===== src/rtl/relay_tpic_driver_pkg.sv =====
// Shared definitions for the TPIC relay driver: serializer states, default
// parameters and the latch/gap phase length.
package relay_tpic_driver_pkg;

    typedef enum logic [1:0] {
        LOAD  = 2'd0,
        SHIFT = 2'd1,
        LATCH = 2'd2,
        GAP   = 2'd3
    } state_e;

    localparam int DEF_WIDTH    = 300;
    localparam int DEF_DIVISOR  = 4;
    localparam int DEF_LED_HALF = 25_000_000;

    // Ticks spent with rck high, and again with rck low before the next LOAD.
    localparam int RCK_TICKS    = 2;

    // Counter width for a count of n states; never narrower than one bit.
    function automatic int cnt_width(input int n);
        return (n > 1) ? $clog2(n) : 1;
    endfunction

endpackage


===== src/rtl/relay_tpic_driver_tick_gen.sv =====
// Tick enable generator: one-cycle pulse every DIVISOR/2 clk cycles, with the
// first pulse taking effect DIVISOR/2 edges after reset release.
module tick_gen
    import relay_tpic_driver_pkg::*;
#(
    parameter int DIVISOR = DEF_DIVISOR
) (
    input  logic clk,
    input  logic reset_n,
    output logic tick
);

    localparam int HALF = DIVISOR / 2;
    localparam int CW   = cnt_width(HALF);
    localparam logic [CW-1:0] TERM = CW'(HALF - 1);
    // With HALF == 1 every edge is a tick, including the first after reset.
    localparam logic TICK_RST = 1'(HALF == 1);

    logic [CW-1:0] cnt_q;
    logic [CW-1:0] cnt_d;
    logic          tick_q;
    logic          tick_d;

    // Next count and look-ahead tick so the pulse is already registered.
    always_comb begin
        cnt_d = cnt_q;
        if (cnt_q == TERM) begin
            cnt_d = '0;
        end else begin
            cnt_d = cnt_q + CW'(1);
        end
        tick_d = (cnt_d == TERM);
    end

    // Divider state register.
    always_ff @(posedge clk or negedge reset_n) begin
        if (!reset_n) begin
            cnt_q  <= '0;
            tick_q <= TICK_RST;
        end else begin
            cnt_q  <= cnt_d;
            tick_q <= tick_d;
        end
    end

    assign tick = tick_q;

endmodule


===== src/rtl/relay_tpic_driver.sv =====
// Continuous TPIC6x595 refresh: serializes a WIDTH-bit relay image MSB first,
// latches it with rck, enables outputs after the first full frame, and blinks a
// heartbeat LED.
module relay_tpic_driver
    import relay_tpic_driver_pkg::*;
#(
    parameter int WIDTH    = DEF_WIDTH,
    parameter int DIVISOR  = DEF_DIVISOR,
    parameter int LED_HALF = DEF_LED_HALF
) (
    input  logic             clk,
    input  logic             reset_n,
    input  logic [WIDTH-1:0] data,
    output logic             live_led,
    output logic             sclk,
    output logic             sout,
    output logic             rck,
    output logic             en_n
);

    localparam int SHIFT_TICKS = 2 * WIDTH;
    localparam int STEP_W      = cnt_width(SHIFT_TICKS);
    localparam logic [STEP_W-1:0] SHIFT_LAST = STEP_W'(SHIFT_TICKS - 1);
    localparam logic [STEP_W-1:0] RCK_LAST   = STEP_W'(RCK_TICKS - 1);
    localparam int LED_W       = cnt_width(LED_HALF);
    localparam logic [LED_W-1:0] LED_LAST    = LED_W'(LED_HALF - 1);

    logic              tick_s;
    state_e            state_q,  state_d;
    logic [STEP_W-1:0] step_q,   step_d;
    logic [WIDTH-1:0]  shreg_q,  shreg_d;
    logic              sclk_q,   sclk_d;
    logic              sout_q,   sout_d;
    logic              rck_q,    rck_d;
    logic              en_n_q,   en_n_d;
    logic [LED_W-1:0]  led_cnt_q, led_cnt_d;
    logic              led_q,    led_d;

    tick_gen #(
        .DIVISOR (DIVISOR)
    ) u_tick_gen (
        .clk     (clk),
        .reset_n (reset_n),
        .tick    (tick_s)
    );

    // Serializer registers; they only move on tick cycles.
    always_ff @(posedge clk or negedge reset_n) begin
        if (!reset_n) begin
            state_q <= LOAD;
            step_q  <= '0;
            shreg_q <= '0;
            sclk_q  <= 1'b0;
            sout_q  <= 1'b0;
            rck_q   <= 1'b0;
            en_n_q  <= 1'b1;
        end else if (tick_s) begin
            state_q <= state_d;
            step_q  <= step_d;
            shreg_q <= shreg_d;
            sclk_q  <= sclk_d;
            sout_q  <= sout_d;
            rck_q   <= rck_d;
            en_n_q  <= en_n_d;
        end
    end

    // Phase sequencing: LOAD -> SHIFT (2*WIDTH) -> LATCH (2) -> GAP (2).
    always_comb begin
        state_d = state_q;
        step_d  = step_q;
        case (state_q)
            LOAD: begin
                state_d = SHIFT;
                step_d  = '0;
            end
            SHIFT: begin
                if (step_q == SHIFT_LAST) begin
                    state_d = LATCH;
                    step_d  = '0;
                end else begin
                    step_d  = step_q + STEP_W'(1);
                end
            end
            LATCH: begin
                if (step_q == RCK_LAST) begin
                    state_d = GAP;
                    step_d  = '0;
                end else begin
                    step_d  = step_q + STEP_W'(1);
                end
            end
            GAP: begin
                if (step_q == RCK_LAST) begin
                    state_d = LOAD;
                    step_d  = '0;
                end else begin
                    step_d  = step_q + STEP_W'(1);
                end
            end
            default: begin
                state_d = LOAD;
                step_d  = '0;
            end
        endcase
    end

    // Pin values for the tick being executed; even SHIFT steps raise sclk,
    // odd steps drop it and advance the data so sout never moves while high.
    always_comb begin
        shreg_d = shreg_q;
        sclk_d  = sclk_q;
        sout_d  = sout_q;
        rck_d   = rck_q;
        en_n_d  = en_n_q;
        case (state_q)
            LOAD: begin
                shreg_d = data;
                sout_d  = data[WIDTH-1];
                sclk_d  = 1'b0;
                rck_d   = 1'b0;
            end
            SHIFT: begin
                rck_d = 1'b0;
                if (!step_q[0]) begin
                    sclk_d = 1'b1;
                end else begin
                    sclk_d  = 1'b0;
                    shreg_d = shreg_q << 1;
                    sout_d  = shreg_d[WIDTH-1];
                end
            end
            LATCH: begin
                sclk_d = 1'b0;
                rck_d  = 1'b1;
            end
            GAP: begin
                sclk_d = 1'b0;
                rck_d  = 1'b0;
                en_n_d = 1'b0;
            end
            default: begin
                sclk_d = 1'b0;
                rck_d  = 1'b0;
            end
        endcase
    end

    // Heartbeat next state; runs on every clk, not on ticks.
    always_comb begin
        led_cnt_d = led_cnt_q;
        led_d     = led_q;
        if (led_cnt_q == LED_LAST) begin
            led_cnt_d = '0;
            led_d     = ~led_q;
        end else begin
            led_cnt_d = led_cnt_q + LED_W'(1);
        end
    end

    // Heartbeat registers.
    always_ff @(posedge clk or negedge reset_n) begin
        if (!reset_n) begin
            led_cnt_q <= '0;
            led_q     <= 1'b0;
        end else begin
            led_cnt_q <= led_cnt_d;
            led_q     <= led_d;
        end
    end

    assign live_led = led_q;
    assign sclk     = sclk_q;
    assign sout     = sout_q;
    assign rck      = rck_q;
    assign en_n     = en_n_q;

endmodule


===== config.mk =====
export PLATFORM = asap7
export DESIGN_NAME = relay_tpic_driver
export DESIGN_NICKNAME = d
export VERILOG_FILES = /design/src/rtl/relay_tpic_driver_pkg.sv /design/src/rtl/relay_tpic_driver_tick_gen.sv /design/src/rtl/relay_tpic_driver.sv
export SDC_FILE = /design/constraint.sdc
export NUM_CORES = 1
export LEC_CHECK = 0
export ABC_CLOCK_PERIOD_IN_PS = 310
export BUFFER_PORTS_ARGS = -buffer_cell BUFx3_ASAP7_75t_R
export CAP_MARGIN = 20
export CORE_ASPECT_RATIO = 0.6
export CORE_UTILIZATION = 53
export CORNER = TC
export CTS_CLUSTER_SIZE = 10
export DETAILED_ROUTE_END_ITERATION = 12
export GPL_ROUTABILITY_DRIVEN = 0
export PLACE_DENSITY = 0.9
export SLEW_MARGIN = 25
export SYNTH_ARGS = -nofsm -noshare
export SYNTH_HDL_FRONTEND = slang
export SYNTH_SLANG_ARGS = --single-unit

===== constraint.sdc =====
# times in ps, capacitances in fF
create_clock -name clk -period 310 [get_ports clk]
set_input_delay 15.5 -clock clk [delete_from_list [all_inputs] [get_ports clk]]
set_output_delay 15.5 -clock clk [all_outputs]
set_load 5 [all_outputs]

# == Word level (Yosys, flattened, before mapping) ==
# Cells that the tools add are included.
# word_totals
ff_bits,342
latchBits,0
mem_bits_rw,0
mem_bits_ro,0
in_bits,302
out_inout_bits,5
word_cells,48
mem_count,0
# classes
add_sub_neg,3
n_mul,0
n_div,0
magnitude_cmp,0
eq_ne,10
shifts,0
n_mux,16
bitwise,1
reduce_logical,8
# ops
operator,count
case mux 299 bit (2 select lines),1
2-to-1 mux 299 bit,1
case mux 10 bit (3 select lines),1
"adder 25 x 1 -> 25 bit, second input constant",1
"equality test 25 bit, second input constant",1
2-to-1 mux 25 bit,1
2-to-1 mux 10 bit,2
"adder 10 x 1 -> 10 bit, second input constant",1
"equality test 10 x 1 -> 1 bit, second input constant",1
"equality test 10 bit, second input constant",1
"!= test 2 bit, second input constant",4
case mux 2 bit (4 select lines),1
2-to-1 mux 2 bit,3
case mux 1 bit (2 select lines),3
OR reduction 3 bit,2
"equality test 2 bit, second input constant",2
AND reduction 4 bit,1
2-to-1 mux 1 bit,3
AND reduction 3 bit,1
"equality test 2 x 1 -> 1 bit, second input constant",1
zero test 2 bit,1
AND reduction 2 bit,1
nonzero test 2 bit,1
OR reduction 2 bit,1
other kinds (2),2

# == Depth between registers and ports, before layout ==
# Gate-level depths: netlist (run 1).
# depth
word_depth,3
depth_mapped,7
depth_no_buf,4

# == Modules after synthesis ==
# From an unflattened synthesis (run 1), not the netlist that was laid out.
# unflattened
hier_cells,1530
area_unflattened_um2,250.557
# modules_own_cells
mod,instances,cells_per_inst,area_each_um2,seq_area_each_um2
relay_tpic_driver,1,1527,250.062,129.266
tick_gen,1,3,0.496,0.379

# == Least setup slack after synthesis (run 1) ==
# Ideal clock, no wire load.
# synth_timing
path_kind,register to register
from,register led_cnt_q[0]
to,register led_cnt_q[17]
setup_time_ps,18.9
t_arrival_ps,283.6
t_required_ps,291.1
path_slack_ps,7.5
path_stages_with_launch,7
path_buffers,2
synth_period_minus_slack_ps,302.5
path_cell_list,DFFASRHQNx1 -> OR5x1 -> BUFx3 -> OR4x1 -> BUFx6f -> OR4x1 -> XOR2x2
# synth_via
elab_chain_len,2
elab_cells_between_ends,3
cone_classes,add/sub (1); eq/ne (1); mux (1)
# synth_lines
item,line,source
from (decl),relay_tpic_driver.sv:36,"logic [LED_W-1:0] led_cnt_q, led_cnt_d;"
from (signal assigned),relay_tpic_driver.sv:167,led_cnt_q <= led_cnt_d;
adder 25 x 1 -> 25 bit or equality test 25 bit (tied branches),"relay_tpic_driver.sv:157, relay_tpic_driver.sv:153",
2-to-1 mux 25 bit *,relay_tpic_driver.sv:153,if (led_cnt_q == LED_LAST) begin
via led_cnt_d[17],relay_tpic_driver.sv:36,
# Mark *: on every way through the listed nets, which the timed path passes. The rest lies on a longest branch.
# A chain may end at the register's enable or synchronous reset.

# == Final worst setup path (run 1) ==
# layout_timing
from,register state_q[0]
to,register shreg_q[93]
# layout_via
elab_chain_len,3
elab_cells_between_ends,6
cone_classes,eq/ne (2); mux (1); reduce/logical (3)
# layout_lines
item,line,source
from (decl),relay_tpic_driver.sv:29,"state_e state_q, state_d;"
from (signal assigned),relay_tpic_driver.sv:58,state_q <= state_d;
equality test 2 x 1 -> 1 bit or zero test 2 bit (tied branches),relay_tpic_driver.sv:116,case (state_q)
!= test 2 bit (no source line) or nonzero test 2 bit (tied branches),-,
AND reduction 3 bit (no source line),-,
to (signal assigned),relay_tpic_driver.sv:60,shreg_q <= shreg_d;
to (decl),relay_tpic_driver.sv:31,"logic [WIDTH-1:0] shreg_q, shreg_d;"
# Several ways; a longest one is shown, not always the timed one.

==> impl_metrics.json, run 1 <==
{
  "layout-drive-gt1-share": 0.498,
  "setup_viol": 128,
  "yosysWarnings": 1,
  "timing.critical_path.cells": "BUFx3 > BUFx12f > OR3x1 > OA211x2 > AOI21x1",
  "drv_slew": 73,
  "yosysSeqAreaShare": 0.485,
  "cts_num_sinks": 342,
  "first_global_vias": 22600,
  "num-nets-final": 3660,
  "start_util": 0.534,
  "drcViolationCount": 0,
  "die_h_um": 19.4,
  "fmax_mhz": 2470,
  "flops_latches_synth": 342,
  "drt_pass1_iterations": 6,
  "crit_fanout": 135,
  "grt_overflow_total": 0,
  "worst_ir_drop_vdd_v": 0.00404,
  "syn2layout_area_growth_pct": 45.6,
  "timing.max_slew.rel_slack": -0.288,
  "multiInputGateArea_um2": 111,
  "slack_of_the_critical_path_ps": -94.9,
  "yosys.area.top_type": "DFFASRHQNx1_ASAP7_75t_R",
  "chipWidth_um": 31.0,
  "criticalPathCategory": "register to register",
  "finalHoldViolCount": 0,
  "drt_iter0_markers": 918,
  "worst_setup_hold_path_clk_slew_ps": 11,
  "power.density_nw_per_um2": 7830,
  "wirelength_m2_mm": 2.16,
  "worst_r2r_path_depth": 5,
  "m3_length_mm": 4.54,
  "seqCellArea_um2": 130,
  "grt_usage": 0.145,
  "top_library_cells_by_usage_in_the_layout_fill_and_taps_aside": "BUFx2_ASAP7_75t_R (890), BUFx3_ASAP7_75t_R (371), DFFASRHQNx1_ASAP7_75t_R (342), TIEHIx1_ASAP7_75t_R (342), OR3x1_ASAP7_75t_R (316)",
  "syn_avg_cell_area_um2": 0.144,
  "clk_latency_ps": 92,
  "timing.critical_path.from_type": "register",
  "worst_ep_arrival_time_ps": 469,
  "port_buffers": 306,
  "tritoncts.num_buffers": 40,
  "layout_commonest_cell": "BUFx2_ASAP7_75t_R",
  "dp_hpwl_mm": 4.22,
  "antennaDiodeCount": 0,
  "post_synth_instance_area_um2": 267,
  "yosysTopAreaCellShare": 0.485,
  "violations": "slew limit, setup timing",
  "synthCells": 1860,
  "worst_r2r_endpoint": "shreg_q[93]",
  "wire_per_inst_um": 2.41,
  "finalCriticalPeriod_ps": 405,
  "critical_path.slowest_cell": "DFFASRHQNx1_ASAP7_75t_R",
  "synth.area.top_cells": "DFFASRHQNx1_ASAP7_75t_R (49%), OA211x2_ASAP7_75t_R (13%), AOI21x1_ASAP7_75t_R (13%)",
  "dp_slack_ps": 16.6,
  "cts.root.buffer_cell": "BUFx8_ASAP7_75t_R",
  "finalHoldWorstSlack_ps": 0.586,
  "die_footprint_um2": 601,
  "setup.worst_path.end_class": "register",
  "top_level_ports": 307,
  "core_um2": 500,
  "run_status": "finished, violations left",
  "vias_per_cell": 7.50,
  "worst_hold_path_type": "input port to async pin",
  "drv_cap": 0,
  "postRouteWirelength_mm": 8.50,
  "layout.filler_cells": 1573,
  "timing.final.crit_share": 1.31,
  "routed_antenna_nets": 0,
  "clock_tree.htree_level_count": 2,
  "cts_tree": "built",
  "rr_startpoint": "state_q[0]",
  "slowest_delay_ps": 67,
  "critical_path_required_ps": 374,
  "std_cell_rows": 64,
  "cts.path.max_buffers": 3,
  "grt_max_degree": 136,
  "grt_first_pass_wirelength_mm": 11.5,
  "clock_skew_ps": 9.96,
  "ff_to_ff_setup_slack_ps": -95,
  "tightestPinTransition_ps": 412,
  "post_synthesis_cell_type_count": 28,
  "detailroute.wirelength.m4_mm": 1.22,
  "leakage_power_total_nw": 291,
  "overall_via_count_from_detail_route": 26400
}
[cell usage after synthesis (all sizes together)]
master     number
AND2            7
AND3            4
AND4           10
AND5            2
AO21            5
AO32            1
AOI21         300
AOI211          5
BUF           173
DFFASRHQN     342
INV           316
NAND2           6
NOR2           13
NOR3            5
OA21            5
OA211         301
OA31            4
OAI21           5
OAI22           1
OR2             4
OR3           316
OR4             9
OR5             6
TIEHI           1
XNOR2           5
XOR2           14
[power breakdown]
part	leakage (nW)	internal (mW)	total, mW	switching [mW]
logic	211	0.338	0.564	0.226
registers	60.3	1.05	1.10	0.0496
clock network	19.7	0.831	1.38	0.550
total	291	2.22	3.05	0.825
[how the worst max path moves through the flow]
stage                 startpoint            end  slack (ps)  depth (start not counted)
floorplan           led_cnt_q[0]  led_cnt_q[17]           7                          6
global placement      state_q[0]   shreg_q[288]          21                          5
detailed placement    state_q[0]    shreg_q[13]          17                          5
CTS                   state_q[0]    shreg_q[17]          16                          5
global route          state_q[0]    shreg_q[93]         -72                          5
finish                state_q[0]    shreg_q[93]         -95                          5
[repair_timing]
action                                  CTS  global route
endpoints found under the hold margin   412           126
setup buffers                             0             1
endpoints found under the setup margin    0            64
hold buffers                            527           364
[layout make-up]
type | instances | share of cell area
Tap cell | 161 | 0.0121
Tie cell | 342 | 0.0385
Multi-Input combinational cell | 1028 | 0.285
Inverter | 316 | 0.0356
Timing Repair Buffer | 1288 | 0.262
Clock buffer | 40 | 0.0311
Sequential cell | 342 | 0.333
Clock inverter | 3 | 0.00217
[metrics by stage]
stage,TNS (ps),utilization,power (mW),instance area (um2),std cells
2_1_floorplan,0,-,1.32,282,2201
3_3_place_gp,0,0.621,1.45,311,2585
3_5_place_dp,0,0.621,1.46,311,2585
4_1_cts,0,0.724,2.92,362,3155
5_1_grt,-4752,0.778,3.11,389,3520
6_report,-6384,0.778,3.05,389,3520
[registers in the layout, summed over array words and instances (netlist names), 2 cells and up]
signal	flops
state_q	2
shreg_q	299
step_q	10
led_cnt_q	25
[worst max-delay path, delay by kind of cell, from the launching register on]
family          cells  cell delay [ps]
compound gates      2               59
buf+inv             2               54
simple gates        1               67
flops               1               67
[kinds of logic after synthesis]
family | count (synthesis) | share of synthesized area
other | 1 | 0.000164
AND/OR/NAND/NOR | 382 | 0.128
XOR/XNOR | 19 | 0.0114
flip-flops | 342 | 0.485
AO/OA/AOI/OAI | 627 | 0.276
buffers and inverters | 489 | 0.0994
[layer usage]
metal  global-route usage  vias up  part of all wire
M2                  0.312    13700              0.25
M7                      0        -           0.00035
M5                 0.0533        6             0.067
M6               0.000730        4           0.00059
M1                      -     9070                 -
M3                  0.306     3063              0.53
M4                 0.0356      539              0.14
Note: power is estimated with default switching activity, not from simulation.
==> inputs of run 2 (changes only) <==
--- a/config.mk
+++ b/config.mk
@@ -9,12 +9,14 @@
 export BUFFER_PORTS_ARGS = -buffer_cell BUFx3_ASAP7_75t_R
 export CAP_MARGIN = 20
 export CORE_ASPECT_RATIO = 0.6
+export CORE_MARGIN = 0.5
 export CORE_UTILIZATION = 53
 export CORNER = TC
 export CTS_CLUSTER_SIZE = 10
 export DETAILED_ROUTE_END_ITERATION = 12
 export GPL_ROUTABILITY_DRIVEN = 0
-export PLACE_DENSITY = 0.9
+export GPL_TIMING_DRIVEN = 1
+export PLACE_DENSITY = 0.79
 export SLEW_MARGIN = 25
 export SYNTH_ARGS = -nofsm -noshare
 export SYNTH_HDL_FRONTEND = slang
==> run 2 against run 1 <==
Compared with the run above:
- the flow finishes with violations (setup timing)
- flip-flop and latch count is the same
- die area shrank 8.2%
- register-to-register slack better by 73 ps
- worst setup slack gained 73 ps
- cell count is 0.37% lower
- clock skew down 1.0 ps
- core utilization barely moved
- via count down 4.1%
- clock power is essentially flat
- global-route usage fell by 0.35 points
- critical path type unchanged
- largest power group unchanged
==> impl_metrics.json, run 2 (synthesis gave the netlist of run 1 again) <==
{
  "dp_hpwl_mm": 3.87,
  "cts.path.max_buffers": 3,
  "die_footprint_um2": 552,
  "worst_r2r_endpoint": "shreg_q[61]",
  "start_util": 0.534,
  "top_library_cells_by_usage_in_the_layout_fill_and_taps_aside": "BUFx2_ASAP7_75t_R (882), BUFx3_ASAP7_75t_R (351), DFFASRHQNx1_ASAP7_75t_R (342), TIEHIx1_ASAP7_75t_R (342), OR3x1_ASAP7_75t_R (316)",
  "drv_cap": 0,
  "placed_cells": 2578,
  "run_status": "finished, violations left",
  "final_cells": 3507,
  "violations": "setup timing",
  "min_delay_path_depth": 6,
  "ff_to_ff_setup_slack_ps": -22,
  "fmax_mhz": 3020,
  "finalCoreUtilization": 0.778,
  "timing.max_slew.rel_slack": 0.240,
  "tritoncts.num_buffers": 40,
  "grt_overflow_total": 0,
  "routed_antenna_nets": 0,
  "grt_usage": 0.141,
  "top_level_ports": 307,
  "clk_latency_ps": 93,
  "tightestPinTransition_ps": 243,
  "overall_via_count_from_detail_route": 25300,
  "combinationalPowerShare": 0.181,
  "chipWidth_um": 30.0,
  "antennaDiodeCount": 0,
  "cts_num_sinks": 342,
  "startpoint": "state_q[0]",
  "timing.critical_path.to": "shreg_q[61]",
  "largest_register": "shreg_q",
  "rr_startpoint": "state_q[0]",
  "worst_ir_drop_vdd_v": 0.00527,
  "finalHoldViolCount": 0,
  "seqCellArea_um2": 130,
  "setup_viol": 95,
  "power.net_switching_mw": 0.808,
  "worst_ep_arrival_time_ps": 397,
  "first_global_vias": 21700,
  "crit_fanout": 102,
  "criticalPathCategory": "register to register",
  "drt_iter0_markers": 488,
  "port_buffers": 306,
  "postRouteWirelength_mm": 7.47,
  "power.density_nw_per_um2": 7830,
  "layout.filler_cells": 1895,
  "cellInternalPower_mw": 2.24,
  "worst_setup_hold_path_clk_slew_ps": 11,
  "wire_per_inst_um": 2.13,
  "reg.largest.list": "shreg_q x299, led_cnt_q x25, step_q x10",
  "timing.final.crit_share": 1.07,
  "layout-drive-gt1-share": 0.496,
  "cts_tree": "built",
  "flip_flop_count_of_the_largest_register_after_layout": 299,
  "swShare": 0.265,
  "finalHoldWorstSlack_ps": 0.630,
  "total_power_mw": 3.05,
  "syn2layout_area_growth_pct": 45.6,
  "layout_commonest_cell": "BUFx2_ASAP7_75t_R",
  "slack_of_the_critical_path_ps": -21.7,
  "worst_hold_path_type": "input port to register",
  "clock_tree.htree_level_count": 2,
  "grt_first_pass_wirelength_mm": 10.4,
  "grt_max_degree": 151,
  "unrepaired_setup_endpoints_after_global_routing": "yes",
  "num-nets-final": 3646,
  "drcViolationCount": 0,
  "seq_power_share": 0.361,
  "multiInputGateArea_um2": 111,
  "finalCriticalPeriod_ps": 332,
  "vias_per_cell": 7.22,
  "cts.root.buffer_cell": "BUFx8_ASAP7_75t_R",
  "die_h_um": 18.4,
  "leakage_power_total_nw": 294,
  "worst_r2r_path_depth": 5,
  "std_cell_rows": 64,
  "drv_slew": 0,
  "setup.worst_path.end_class": "register",
  "drt_pass1_iterations": 4,
  "power_frac_clock": 0.458,
  "clock_skew_ps": 8.93,
  "critical_path_required_ps": 375,
  "timing.critical_path.from_type": "register",
  "core_um2": 500
}
run 2: changes by cell type in the layout (fill, tap and decap cells not counted), moves of 2 or more:
cell,previous run,this run
BUFx16f_ASAP7_75t_R,35,37
BUFx2_ASAP7_75t_R,890,882
BUFx3_ASAP7_75t_R,371,351
BUFx6f_ASAP7_75t_R,20,37
BUFx10_ASAP7_75t_R,3,1
run 2: timing repair:
item                                    CTS  global route
hold buffers                            526           356
endpoints found under the setup margin    0            91
resized for setup                         0             0
setup buffers                             0             2
hold endpoints to repair                642           126
run 2: layer usage:
metal | part of all wire | GRT usage | routed length, um
M5 | 0.043 | 0.0328 | 323
M7 | 0 | 0 | 0
M2 | 0.30 | 0.332 | 2210
M4 | 0.13 | 0.0281 | 957
M3 | 0.53 | 0.297 | 3980
M6 | 0 | 0 | 0
run 2: worst min path at each step:
| stage | from | endpoint |
|---|---|---|
| floorplan | reset_n | en_n |
| global placement | reset_n | shreg_q[184] |
| detailed placement | reset_n | shreg_q[184] |
| CTS | data[120] | shreg_q[120] |
| global route | data[231] | shreg_q[231] |
| finish | data[67] | shreg_q[67] |
run 2: power by group through the flow:
stage	sequential, mW	clock, mW	combinational, mW
2_1_floorplan	1.11	0	0.210
3_3_place_gp	1.11	0	0.341
3_5_place_dp	1.11	0	0.345
4_1_cts	1.10	1.39	0.456
5_1_grt	1.10	1.44	0.572
6_report	1.10	1.40	0.551
run 2: area by class of cell:
| class | count | share of cell area |
|---|---|---|
| Multi-Input combinational cell | 1028 | 0.285 |
| Sequential cell | 342 | 0.333 |
| Tie cell | 342 | 0.0385 |
| Inverter | 316 | 0.0356 |
| Timing Repair Buffer | 1274 | 0.262 |
| Clock buffer | 41 | 0.0319 |
| Clock inverter | 3 | 0.00157 |
| Tap cell | 161 | 0.0121 |
run 2: critical path, cell delays in order (launching register included):
cell	delay (ps)
DFFASRHQNx1_ASAP7_75t_R	73
BUFx24_ASAP7_75t_R	43
BUFx6f_ASAP7_75t_R	53
OR3x1_ASAP7_75t_R	33
OA211x2_ASAP7_75t_R	37
AOI21x1_ASAP7_75t_R	15
run 2: stage by stage:
step	TNS, ps	area [um2]	setup WS [ps]
6_report	-916	389	-21.7
3_3_place_gp	0	311	18.2
2_1_floorplan	0	282	7.47
3_5_place_dp	0	311	10.7
4_1_cts	0	363	13.0
5_1_grt	-383	389	-19.5
